### src/rtl/mulu_add_int.sv
// ----------------------------------------------------------------------------
// mulu_add_int
//   Iterative unsigned multiply-add: val = a*b + c, one shift-add step per
//   clock. Companion to the iterative unsigned divider: feeding back divisor,
//   quotient and remainder rebuilds the dividend. Uses the same
//   start/busy/done/valid handshake as the divider.
//
// Configuration macro:
//   MULU_EARLY_EXIT_EN  when defined, completes as soon as the remaining
//                       multiplier bits are all zero. Results are unchanged;
//                       only latency shrinks.
//
// Ports:
//   clk    in   1         clock, rising edge
//   rst_n  in   1         asynchronous active-low reset
//   start  in   1         start; a/b/c sampled on the same edge
//   busy   out  1         calculation in progress
//   done   out  1         one-cycle completion pulse
//   valid  out  1         val/ovf hold the last completed result
//   ovf    out  1         result does not fit in WIDTH bits
//   a      in   WIDTH     multiplicand
//   b      in   WIDTH     multiplier
//   c      in   WIDTH     addend
//   val    out  2*WIDTH   result a*b + c
// ----------------------------------------------------------------------------
module mulu_add_int #(
    parameter int WIDTH = 5
) (
    input  logic               clk,
    input  logic               rst_n,
    input  logic               start,
    output logic               busy,
    output logic               done,
    output logic               valid,
    output logic               ovf,
    input  logic [WIDTH-1:0]   a,
    input  logic [WIDTH-1:0]   b,
    input  logic [WIDTH-1:0]   c,
    output logic [2*WIDTH-1:0] val
);

    localparam int CW = (WIDTH > 1) ? $clog2(WIDTH) : 1;

    logic [2*WIDTH-1:0] mcand;
    logic [2*WIDTH-1:0] acc;
    logic [WIDTH-1:0]   mplr;
    logic [CW-1:0]      cnt;

    logic [2*WIDTH-1:0] acc_next;
    logic               last;

    // 2*WIDTH bits hold the worst case (2^W-1)^2 + 2^W-1 = 2^2W - 2^W, so the
    // addition never carries out.
    always_comb begin
        acc_next = acc + (mplr[0] ? mcand : '0);
`ifdef MULU_EARLY_EXIT_EN
        last = (cnt == CW'(WIDTH - 1)) || ((mplr >> 1) == '0);
`else
        last = (cnt == CW'(WIDTH - 1));
`endif
    end

    // NOTE: the datapath registers carry no reset; they are always loaded on
    // start before being used, and busy (which is reset) gates their use.
    always_ff @(posedge clk) begin
        if (start) begin
            acc   <= {{WIDTH{1'b0}}, c};
            mcand <= {{WIDTH{1'b0}}, a};
            mplr  <= b;
            cnt   <= '0;
        end else if (busy) begin
            acc   <= acc_next;
            mcand <= mcand << 1;
            mplr  <= mplr >> 1;
            cnt   <= cnt + 1'b1;
        end
    end

    // Control and outputs. start takes priority over completion, so a start
    // landing on the completion edge suppresses that done.
    always_ff @(posedge clk or negedge rst_n) begin
        if (!rst_n) begin
            busy  <= 1'b0;
            done  <= 1'b0;
            valid <= 1'b0;
            ovf   <= 1'b0;
            val   <= '0;
        end else begin
            done <= 1'b0;
            if (start) begin
                valid <= 1'b0;
                if (a == '0 || b == '0) begin
                    // Product is zero: result is just the addend.
                    busy  <= 1'b0;
                    done  <= 1'b1;
                    valid <= 1'b1;
                    val   <= {{WIDTH{1'b0}}, c};
                    ovf   <= 1'b0;
                end else begin
                    busy <= 1'b1;
                end
            end else if (busy && last) begin
                busy  <= 1'b0;
                done  <= 1'b1;
                valid <= 1'b1;
                val   <= acc_next;
                ovf   <= |acc_next[2*WIDTH-1:WIDTH];
            end
        end
    end

endmodule
### config.mk
export PLATFORM = ihp-sg13g2
export DESIGN_NAME = mulu_add_int
export DESIGN_NICKNAME = d
export VERILOG_FILES = /design/src/rtl/mulu_add_int.sv
export SDC_FILE = /design/constraint.sdc
export NUM_CORES = 1
export LEC_CHECK = 0
export BUFFER_PORTS_ARGS = -buffer_cell sg13g2_buf_2
export CAP_MARGIN = 40
export CORE_MARGIN = 20
export CORE_UTILIZATION = 38
export DETAILED_ROUTE_END_ITERATION = 6
export HOLD_SLACK_MARGIN = 0.12
export PLACE_DENSITY = 0.62
export SLEW_MARGIN = 20
export SYNTH_ARGS = -nofsm -noshare
export SYNTH_HDL_FRONTEND = slang
export SYNTH_SLANG_ARGS = --single-unit
### constraint.sdc
create_clock -name clk -period 1.35 [get_ports clk]
set_input_delay 0.0675 -clock clk [delete_from_list [all_inputs] [get_ports clk]]
set_output_delay 0.0675 -clock clk [all_outputs]
set_load 0.005 [all_outputs]
# Word level (Yosys, flattened, before mapping)
# Index checks and enable logic that the tools add are counted.
# totals
register_bits,42
latch_bits,0
ram_bits,0
rom_bits,0
input_bits,18
output_inout_bits,14
word_cells,44
memories,0
# op_classes
n_addsub,2
mul,0
div,0
order_cmp,0
eq_ne,2
n_shift,0
muxes,21
bitwise_logic,0
reduce_logical,8
# op_table
op,n
10-bit 2-to-1 mux,4
5-bit 2-to-1 mux,6
1-bit 2-to-1 mux,11
10-bit adder,1
5-bit zero test,2
5-bit OR reduction,1
2-bit nonzero test,2
3-bit by 1-bit adder with 3-bit output (second input constant),1
3-bit == test (second input constant),1
2-bit by 1-bit != test with 1-bit output (second input constant),1
2-bit AND reduction,1
1-bit logical AND,1
1-bit logical OR,1

# Longest topological paths before layout
# Gate-level depths: netlist (run 1).
# depth
depth_word,5
ltp_mapped,9
ltp_nobuf,8

# Worst setup path before layout (run 1)
# Ideal clock, no wire load.
# synth_timing
path_type,register -> register
start,register acc[0]
end,register ovf
setup_time_ns,0.128
t_arrival_ns,1.260
t_required_ns,1.222
setup_slack_ns,-0.039
stages_incl_launch_ff,9
path_buffers,0
period_less_slack_ns,1.389
cell_sequence,dfrbpq_1 > nand3_1 > a22oi_1 > a22oi_1 > a221oi_1 > xnor2_1 > a221oi_1 > nor3_1 > a22oi_1
# synth_between
elab_chain_len,4
# synth_rtl
element,line,source
start: declaration,45,logic [2*WIDTH-1:0] acc;
start signal: assignment,67,"acc <= {{WIDTH{1'b0}}, c};"
start signal: assignment,72,acc <= acc_next;
10-bit adder,55,acc_next = acc + (mplr[0] ? mcand : '0);
5-bit OR reduction,107,ovf <= |acc_next[2*WIDTH-1:WIDTH];
1-bit 2-to-1 mux,102,end else if (busy && last) begin
1-bit 2-to-1 mux,90,if (start) begin
end signal: assignment,107,
end: declaration,35,"output logic ovf,"
# No other way between the ends. The select of a mux whose other input is x is not followed.
# A chain may end at the register's enable or synchronous reset.

# Final worst setup path (run 1)
# layout_timing
start,register mcand[1]
end,register ovf
# layout_between
elab_chain_len,5
# layout_rtl
element,line,source
start: declaration,44,logic [2*WIDTH-1:0] mcand;
start signal: assignment,68,"mcand <= {{WIDTH{1'b0}}, a};"
start signal: assignment,73,mcand <= mcand << 1;
10-bit 2-to-1 mux,55,
10-bit adder,55,
5-bit OR reduction,107,
1-bit 2-to-1 mux,102,
1-bit 2-to-1 mux,90,
# No other way between the ends. The select of a mux whose other input is x is not followed.

==> impl_metrics.tcl, run 1 <==
set metrics [dict create \
    final_cell_mix "buf_1, nand2_1, buf_2, dfrbpq_1, o21ai_1" \
    area_delta_synth_final_pct 27.6 \
    dp_cells 373 \
    r2r-start "mcand[1]" \
    start_util 0.400 \
    fp-row-count 27 \
    final_cells 413 \
    cts.sinks 42 \
    slew_headroom 0.873 \
    path_class "register to register" \
    holdPathStages 4 \
    fin_crit_ns 1.38 \
    grt_most_used_layer "Metal2" \
    ioPinCount 32 \
    rr_worst_depth 9 \
    synthesis.area_um2 4370 \
    htreeDepth 3 \
    die_width_um 147 \
    clk_pin_slew_worst_paths_ns 0.05 \
    track_usage 0.0520 \
    first_global_vias 2227 \
    ant_nets 0 \
    vias 2156 \
    grt_pass1_wl_mm 13.0 \
    arrival_ns 1.49 \
    violations "setup timing" \
    vias_per_cell 5.22 \
    hpwl_mm 6.22 \
    layout_commonest_cell "buf_1" \
    cp_max_fo 3 \
    cts-root-buf "buf_4" \
    setup.worst_path.start_class "register" \
    drive_gt1_frac 0.140 \
    leakagePower_nw 360 \
    drc_errors 0 \
    critPathCaptureType "register" \
    period_share 1.02 \
    drt_iter0_drc 88 \
    ys_types 26 \
    rsz0062_at_grt "true" \
    fp.coreArea_um2 10900 \
    skew_ns 0.00649 \
    hp-class "input pin to register" \
    die_area_um2 21700 \
    metal4_usage 0 \
    slew_viol_final 0 \
    whs_endpoint "val[2]" \
    dr.pass1.iters 4 \
    final_nets 426 \
    final_cell_area_um2 5580 \
    drv_fanout 0 \
    fmax_ghz 0.725 \
    worst_pin_slew_ns 0.319 \
    rrSetupSlack_ns -0.03 \
    wl_metal3_mm 3.57 \
    status "finished with violations" \
    route.layer.metal2.wl_mm 4.36 \
    chipHeight_um 147 \
    placed_cell_area_um2 5080 \
    clock_tree.buffer_depth 2 \
    grt_max_degree 9 \
    wl_metal4_um 54 \
    place_ws_ns -0.0316 \
    grtUsagemetal3 0.0845 \
    cts-buffers-inserted 9 \
    portBuffers 31 \
    power.density_nw_per_um2 541 \
    ir_worst_vdd_mv 9.08 \
    r2r-end "ovf" \
    finalHoldViolations 0 \
    avgRoutedWirePerCell_um 19.3 \
    syn-instance-count 285 \
    wl_mm 7.99 \
    drv_cap 0 \
    avgSynthCellArea_um2 15.3 \
    taps 0 \
    fin_ws_ns -0.0292 \
    antenna_found_initial 0 \
    finalPower_w 0.00302 \
    synth_warnings 1 \
    n_antenna_cell 0 \
    synth-seq-area-share 0.471 \
    cts_tree "built" \
    holdCritStartpoint "c[2]" \
    setup_viol_count_final 2 \
    crit_required_ns 1.46 \
    grt_util_metal2 0.129 \
    ys_ff_latch 42 \
    grt-ovfl-total 0 \
    clkLatencyLatePin_ns 0.23 \
    place.gp.congestion 0.526 \
]
==> flip-flops by register name, indices dropped and copies added, names as in the netlist <==
name and flops:
acc 10, mcand 10, val 10, mplr 5, cnt 3, busy 1, done 1, ovf 1
valid 1
==> layout make-up <==
type,count,area (um2)
repair buffers,100,924
tie cells,28,203
inverters,14,76.2
flip-flops and latches,42,2070
clock inverters,6,32.7
clock buffers,10,138
multi-input cells,213,2140
fillers,654,5340
==> worst max path at each step <==
| stage | slack, ns | to | startpoint |
|---|---|---|---|
| 5_1_grt | -0.15 | ovf | mcand[1] |
| 4_1_cts | -0.03 | ovf | mcand[1] |
| 6_report | -0.03 | ovf | mcand[1] |
| 3_3_place_gp | 0.01 | ovf | mcand[1] |
| 3_5_place_dp | -0.03 | ovf | acc[2] |
| 2_1_floorplan | -0.0002 | ovf | mcand[1] |
==> kinds of logic after synthesis <==
logic type | after synthesis | share of synthesized area
muxes | 8 | 0.0336
DFF | 42 | 0.471
other | 1 | 0.00166
xor gates and xnor gates | 28 | 0.0930
AOI/OAI and AO/OA | 73 | 0.161
and+or+nand+nor | 104 | 0.197
buffers and inverters | 29 | 0.0427
==> per-stage QoR <==
step                       TNS (ns)  hold slack, ns  utilization
final                       -0.0302           0.147        0.511
after global routing         -0.740           0.137        0.511
after CTS                   -0.0355           0.132        0.506
after detailed placement    -0.0414           0.245        0.465
after global placement            0           0.242        0.465
after floorplan           -0.000176           0.165            -
==> critical path, stage by stage (launching register included) <==
cell      delay (ns)
dfrbpq_2        0.19
nand3_1         0.11
a22oi_1         0.12
a22oi_1         0.14
a221oi_1        0.23
buf_2           0.14
and2_1          0.09
a221oi_1        0.07
nor3_1          0.11
a22oi_1         0.07
==> synthesized netlist by cell type <==
master	count	area, um2
tiehi	1	7.26
and2_1	7	63.5
nand3_1	8	72.6
nand2b_1	10	90.7
o21ai_1	29	263
a21oi_1	28	254
a21o_1	4	50.8
xor2_1	9	131
a221oi_1	2	29.0
a22oi_1	10	108
nor2b_1	11	99.8
nor4_1	1	10.9
nand4_1	1	10.9
dfrbpq_1	42	2060
mux2_2	1	20.0
buf_2	1	9.07
nor3_1	4	36.3
buf_1	14	102
mux2_1	7	127
or4_1	1	14.5
nor2_1	17	123
and3_1	3	38.1
nand2_1	39	283
or2_1	2	18.1
xnor2_1	19	276
inv_1	14	76.2
==> repair_timing <==
item                       CTS  global route
gates cloned                 0             0
hold buffers                14             0
hold endpoints to repair    18             0
gates resized for setup      1             7
pin swaps                    1             9
setup endpoints to repair    6            15
setup buffers                6             4
==> routing by layer <==
metal | vias to the layer above | part of all wire
Metal1 | 1212 | -
Metal2 | 924 | 0.55
Metal3 | 20 | 0.45
Metal4 | 0 | 0.0068
Metal5 | - | 0
==> where the power goes <==
part	switching, W	internal (W)
clock	0.000296	0.000267
combinational	0.000264	0.000272
sequential	0.0000649	0.00186
total	0.000625	0.00240
(Power assumes the default switching activity.)
==> inputs of run 2 (changes only) <==
--- a/config.mk
+++ b/config.mk
@@ -5,13 +5,13 @@
 export SDC_FILE = /design/constraint.sdc
 export NUM_CORES = 1
 export LEC_CHECK = 0
+export ABC_AREA = 1
 export BUFFER_PORTS_ARGS = -buffer_cell sg13g2_buf_2
-export CAP_MARGIN = 40
 export CORE_MARGIN = 20
 export CORE_UTILIZATION = 38
 export DETAILED_ROUTE_END_ITERATION = 6
 export HOLD_SLACK_MARGIN = 0.12
-export PLACE_DENSITY = 0.62
+export PLACE_DENSITY = 0.63
 export SLEW_MARGIN = 20
 export SYNTH_ARGS = -nofsm -noshare
 export SYNTH_HDL_FRONTEND = slang
==> impl_metrics.tcl, run 2 <==
set metrics [dict create \
    clk_pin_slew_worst_paths_ns 0.05 \
    vias 1900 \
    cp_max_fo 5 \
    synthTopCellsByCount "dfrbpq_1, nand2_1, o21ai_1" \
    skew_ns 0.00745 \
    setup.worst_path.start_class "register" \
    power.density_nw_per_um2 611 \
    startpoint "mplr[0]" \
    ys_types 25 \
    holdPathStages 3 \
    fin_tns_setup_ns -0.935 \
    synth-seq-area-share 0.535 \
    hpwl_mm 5.55 \
    portBuffers 31 \
    cts-root-buf "buf_4" \
    wl_mm 7.33 \
    clock_tree.buffer_depth 2 \
    seqPwrFrac 0.631 \
    cts_tree "built" \
    rsz0062_at_grt "true" \
    synthesis.area_um2 3840 \
    drt_iter0_drc 70 \
    switching_share 0.211 \
    wl_metal3_mm 3.49 \
    p_clk_frac 0.176 \
    power_switching_w 0.000658 \
    p_int_w 0.00246 \
    period_share 1.13 \
    final_cell_mix "buf_1, dfrbpq_1, buf_2, inv_1, tiehi" \
    comb_power_share 0.193 \
    clkLatencyLatePin_ns 0.24 \
    die_area_um2 19800 \
    hold_ws_ns 0.131 \
    final_nets 385 \
    dr.pass1.iters 4 \
    hp-class "input pin to register" \
    chipHeight_um 141 \
    fp.coreArea_um2 9480 \
    route.layer.metal2.wl_mm 3.76 \
    ir_worst_vdd_mv 7.94 \
    drc_errors 0 \
    fp-row-count 25 \
    place.gp.congestion 0.510 \
    rrSetupSlack_ns -0.18 \
    avgSynthCellArea_um2 16.1 \
    cts-buffers-inserted 9 \
    rr_worst_depth 20 \
    leakagePower_nw 300 \
    ys.flop_type "dfrbpq_1" \
    ys_ff_latch 42 \
    whs_endpoint "acc[2]" \
    grt_max_degree 9 \
    drv_cap 0 \
    status "finished with violations" \
    first_global_vias 1956 \
    synth_warnings 1 \
    antenna_found_initial 0 \
    n_antenna_cell 0 \
    fmax_ghz 0.654 \
    holdCritStartpoint "c[2]" \
    r2r-end "ovf" \
    final_cells 371 \
    violations "setup timing" \
    yosysTopAreaCell "dfrbpq_1" \
    place_ws_ns -0.107 \
    path_class "register to register" \
    yosysTopAreaCellShare 0.535 \
    syn-instance-count 238 \
    finalHoldViolations 0 \
    fin_ws_ns -0.178 \
    arrival_ns 1.65 \
    avgRoutedWirePerCell_um 19.8 \
    htreeDepth 3 \
    yosys.cell_count.top_type "dfrbpq_1" \
    layout_commonest_cell "buf_1" \
    die_width_um 141 \
    drive_gt1_frac 0.205 \
    synthTopCellsByArea "dfrbpq_1, o21ai_1, nand2_1, a21oi_1, nand3_1" \
    wl_metal4_um 84 \
    r2r-start "mplr[0]" \
    top_regs "acc: 10 flops, mcand: 10 flops, val: 10 flops" \
    start_util 0.405 \
    grt-ovfl-total 0 \
    area_delta_synth_final_pct 32.7 \
    critPathCaptureType "register" \
    taps 0 \
    track_usage 0.0547 \
    cts.sinks 42 \
    setup_viol_count_final 7 \
    ant_nets 0 \
    slew_headroom 0.911 \
    drv_fanout 0 \
    vias_per_cell 5.12 \
    dp_cells 332 \
    grt_pass1_wl_mm 11.9 \
    ioPinCount 32 \
    fin_util 0.538 \
    fin_crit_ns 1.53 \
    slew_viol_final 0 \
    crit_required_ns 1.47 \
    worst_pin_slew_ns 0.223 \
]
==> run 2: per-stage QoR <==
| stage | power (W) | area [um2] |
|---|---|---|
| 4_1_cts | 0.00313 | 5070 |
| 6_report | 0.00312 | 5100 |
| 2_1_floorplan | 0.00230 | 4050 |
| 5_1_grt | 0.00328 | 5100 |
| 3_3_place_gp | 0.00252 | 4580 |
| 3_5_place_dp | 0.00253 | 4580 |
==> run 2: layout make-up <==
| class | count | area (um2) |
|---|---|---|
| Sequential cell | 42 | 2060 |
| Tie cell | 28 | 203 |
| Timing Repair Buffer | 99 | 924 |
| Clock inverter | 6 | 32.7 |
| Fill cell | 552 | 4380 |
| Inverter | 24 | 134 |
| Clock buffer | 9 | 131 |
| Multi-Input combinational cell | 163 | 1610 |
==> run 2: critical path, stage by stage (launching register included) <==
cell and delay [ns]:
dfrbpq_2 0.22, nand3_1 0.11, o21ai_1 0.16, nand2_2 0.08, nand2_2 0.04, nand2_2 0.04, nand2_2 0.04, nand2_2 0.05
nand2_2 0.05, nand2_2 0.05, nand2_2 0.04, nand2_2 0.05, nand2_2 0.04, nand2_2 0.05, nand2_2 0.04, nand2_2 0.06
nand3_1 0.05, buf_4 0.11, nor2b_2 0.03, nor2b_1 0.05, nand2_1 0.04
==> run 2: repair_timing <==
action | 4_1_cts | 5_1_grt
setup buffers | 14 | 10
endpoints found under the hold margin | 19 | 0
pin swaps | 7 | 9
hold buffers | 12 | 0
resized for setup | 7 | 6
setup endpoints to repair | 7 | 18
==> run 2: kinds of logic after synthesis <==
family,Yosys count,synth area share
buf+inv,32,0.0534
compound gates,55,0.142
other cells,1,0.00189
flops,42,0.535
mux,6,0.0283
xor+xnor,5,0.0189
simple gates,97,0.220
==> run 2: power groups by stage <==
stage	combinational, W	sequential (W)	clock [W]
after floorplan	0.000325	0.00197	0
after global placement	0.000534	0.00198	0
after detailed placement	0.000540	0.00199	0
after CTS	0.000588	0.00197	0.000570
after global routing	0.000678	0.00198	0.000615
final	0.000602	0.00197	0.000549
==> run 2: worst max path at each step <==
stage	end	cells after the start
after floorplan	ovf	17
after global placement	ovf	18
after detailed placement	ovf	18
after CTS	val[8]	16
after global routing	ovf	20
final	ovf	20
==> run 2: routing by layer <==
layer / track usage / share of wire
Metal3: 0.0931 / 0.48
Metal2: 0.130 / 0.51
Metal4: 0 / 0.011
Metal5: 0 / 0
==> inputs of run 3 (changes only) <==
--- a/config.mk
+++ b/config.mk
@@ -8,10 +8,11 @@
 export ABC_AREA = 1
 export BUFFER_PORTS_ARGS = -buffer_cell sg13g2_buf_2
 export CORE_MARGIN = 20
-export CORE_UTILIZATION = 38
+export CORE_UTILIZATION = 45
+export CTS_BUF_LIST = sg13g2_buf_16
 export DETAILED_ROUTE_END_ITERATION = 6
 export HOLD_SLACK_MARGIN = 0.12
-export PLACE_DENSITY = 0.63
+export PLACE_DENSITY = 0.72
 export SLEW_MARGIN = 20
 export SYNTH_ARGS = -nofsm -noshare
 export SYNTH_HDL_FRONTEND = slang
==> impl_metrics.tcl, run 3 (synthesized netlist as in run 2, its figures left out) <==
set metrics [dict create \
    drv_cap 0 \
    hp-class "input pin to register" \
    ir_worst_vdd_mv 8.35 \
    period_share 1.14 \
    power.density_nw_per_um2 752 \
    first_global_vias 2033 \
    dr.pass1.iters 4 \
    antenna_found_initial 0 \
    skew_ns 0.00635 \
    cts-root-buf "buf_16" \
    seqPwrFrac 0.500 \
    grtUsagemetal3 0.0974 \
    p_clk_frac 0.349 \
    fmax_ghz 0.648 \
    track_usage 0.0600 \
    worst_pin_slew_ns 0.242 \
    cts_tree "built" \
    top_regs "acc: 10 flops, mcand: 10 flops, val: 10 flops" \
    portBuffers 31 \
    grt_max_degree 9 \
    drive_gt1_frac 0.208 \
    holdCritStartpoint "a[4]" \
    final_nets 379 \
    setup.worst_path.start_class "register" \
    cts-buffers-inserted 9 \
    metal4_usage 0 \
    clkLatencyLatePin_ns 0.16 \
    finalHoldViolations 0 \
    fp-row-count 23 \
    comb_power_share 0.151 \
    chipHeight_um 132 \
    htreeDepth 3 \
    crit_required_ns 1.40 \
    slew_headroom 0.904 \
    setup_viol_count_final 11 \
    hpwl_mm 5.41 \
    leakagePower_nw 208 \
    arrival_ns 1.59 \
    layout_commonest_cell "buf_1" \
    ant_nets 0 \
    slowest_delay_ns 0.21 \
    grt_most_used_layer "Metal2" \
    die_width_um 132 \
    die_area_um2 17500 \
    ioPinCount 32 \
    final_cell_area_um2 5260 \
    cp_max_fo 6 \
    vias_per_cell 5.19 \
    startpoint "mplr[0]" \
    clk_pin_slew_worst_paths_ns 0.02 \
    slew_viol_final 0 \
    crit_path_frequent_cell "nand2_2" \
    grt_util_metal2 0.149 \
    grt-ovfl-total 0 \
    fin_util 0.656 \
    final_cell_mix "buf_1, dfrbpq_1, buf_2, nand2_1" \
    hold_ws_ns 0.117 \
    clock_tree.buffer_depth 2 \
    cp_slowest_cell "dfrbpq_2" \
    fp.coreArea_um2 8010 \
    taps 0 \
    drv_fanout 0 \
    fin_crit_ns 1.54 \
    placed_cell_area_um2 4590 \
    path_class "register to register" \
    power_switching_w 0.000771 \
    cts.sinks 42 \
    r2r-start "mplr[0]" \
    p_int_w 0.00318 \
    violations "setup timing" \
    drc_errors 0 \
    worstPathCellList "buf_2 -> buf_8 -> nand3_1 -> nor2b_2 -> nand2_2 -> nand2_2 -> nand2_2 -> nand2_2 -> buf_1 -> buf_2 -> xor2_1 -> o21ai_1 -> nand2_2 -> nor2_2 -> nor2b_1 -> nand2_1" \
    area_delta_synth_final_pct 36.8 \
    n_antenna_cell 0 \
    fin_ws_ns -0.193 \
    grt_pass1_wl_mm 11.8 \
    place.gp.congestion 0.502 \
    vias 1895 \
    wl_mm 7.20 \
    path_buf_inv 4 \
    switching_share 0.195 \
    status "finished with violations" \
    avgRoutedWirePerCell_um 19.7 \
    drt_iter0_drc 73 \
    critical-path-top-delay-family "simple AND/OR/NAND/NOR gates" \
    critPathCaptureType "register" \
    rsz0062_at_grt "true" \
    start_util 0.480 \
]
==> run 3: cell types whose count changed in the layout (fill, tap and decap cells not counted), moves of 5 or more <==
| cell | delta |
|---|---|
| buf_2 | +5 |
| buf_16 | +9 |
| buf_1 | -5 |
| dlygate4sd3_1 | -6 |
| buf_4 | -8 |
==> run 3: path summary, 6_finish.rpt <==
kind,end,slack [ns],cells past startpoint
max,ovf,-0.19,16
min,mcand[4],0.12,3
max reg2reg,ovf,-0.19,16
min reg2reg,val[5],0.29,2
max in group asynchronous,val[1],0.89,2
min in group asynchronous,val[7],0.14,1
==> run 3: per-layer routing <==
layer / wire, um / share of wire
Metal5: 0 / 0
Metal3: 3230 / 0.45
Metal4: 147 / 0.020
Metal2: 3820 / 0.53
==> run 3: per-stage QoR <==
stage               TNS [ns]  setup WS (ns)  total power, W  instances
floorplan             -0.130        -0.0455         0.00230        265
global placement      -0.205        -0.0559         0.00251        333
detailed placement    -0.662         -0.144         0.00252        333
CTS                   -0.334        -0.0806         0.00395        364
global route           -2.36         -0.316         0.00411        365
finish                 -1.03         -0.193         0.00395        365
==> run 3: worst reg2reg max path: stages (launching register included) <==
cell,delay [ns]
dfrbpq_2,0.21
buf_2,0.10
buf_8,0.07
nand3_1,0.09
nor2b_2,0.12
nand2_2,0.04
nand2_2,0.05
nand2_2,0.04
nand2_2,0.06
buf_1,0.07
buf_2,0.07
xor2_1,0.10
o21ai_1,0.13
nand2_2,0.07
nor2_2,0.06
nor2b_1,0.10
nand2_1,0.04
==> run 3: cell type report <==
type                       count  area (um2)
fill                         399        2760
sequential                    42        2060
multi-input combinational    163        1590
timing repair buffer          93         826
clock buffer                   9         408
tie                           28         203
inverter                      24         134
clock inverter                 6        32.7
==> run 3: repair_timing <==
item / in CTS / in global routing
endpoints found under the hold margin: 4 / 2
resized for setup: 5 / 5
pin swaps: 7 / 11
cloned: 0 / 0
hold buffers: 4 / 2
setup endpoints to repair: 7 / 15
setup buffers: 12 / 9
==> run 3: power by group through the flow <==
stage	clock network [W]	registers (W)	logic, W
global route	0.00144	0.00199	0.000668
global placement	0	0.00199	0.000522
CTS	0.00140	0.00198	0.000572
detailed placement	0	0.00199	0.000534
floorplan	0	0.00197	0.000325
finish	0.00138	0.00198	0.000597
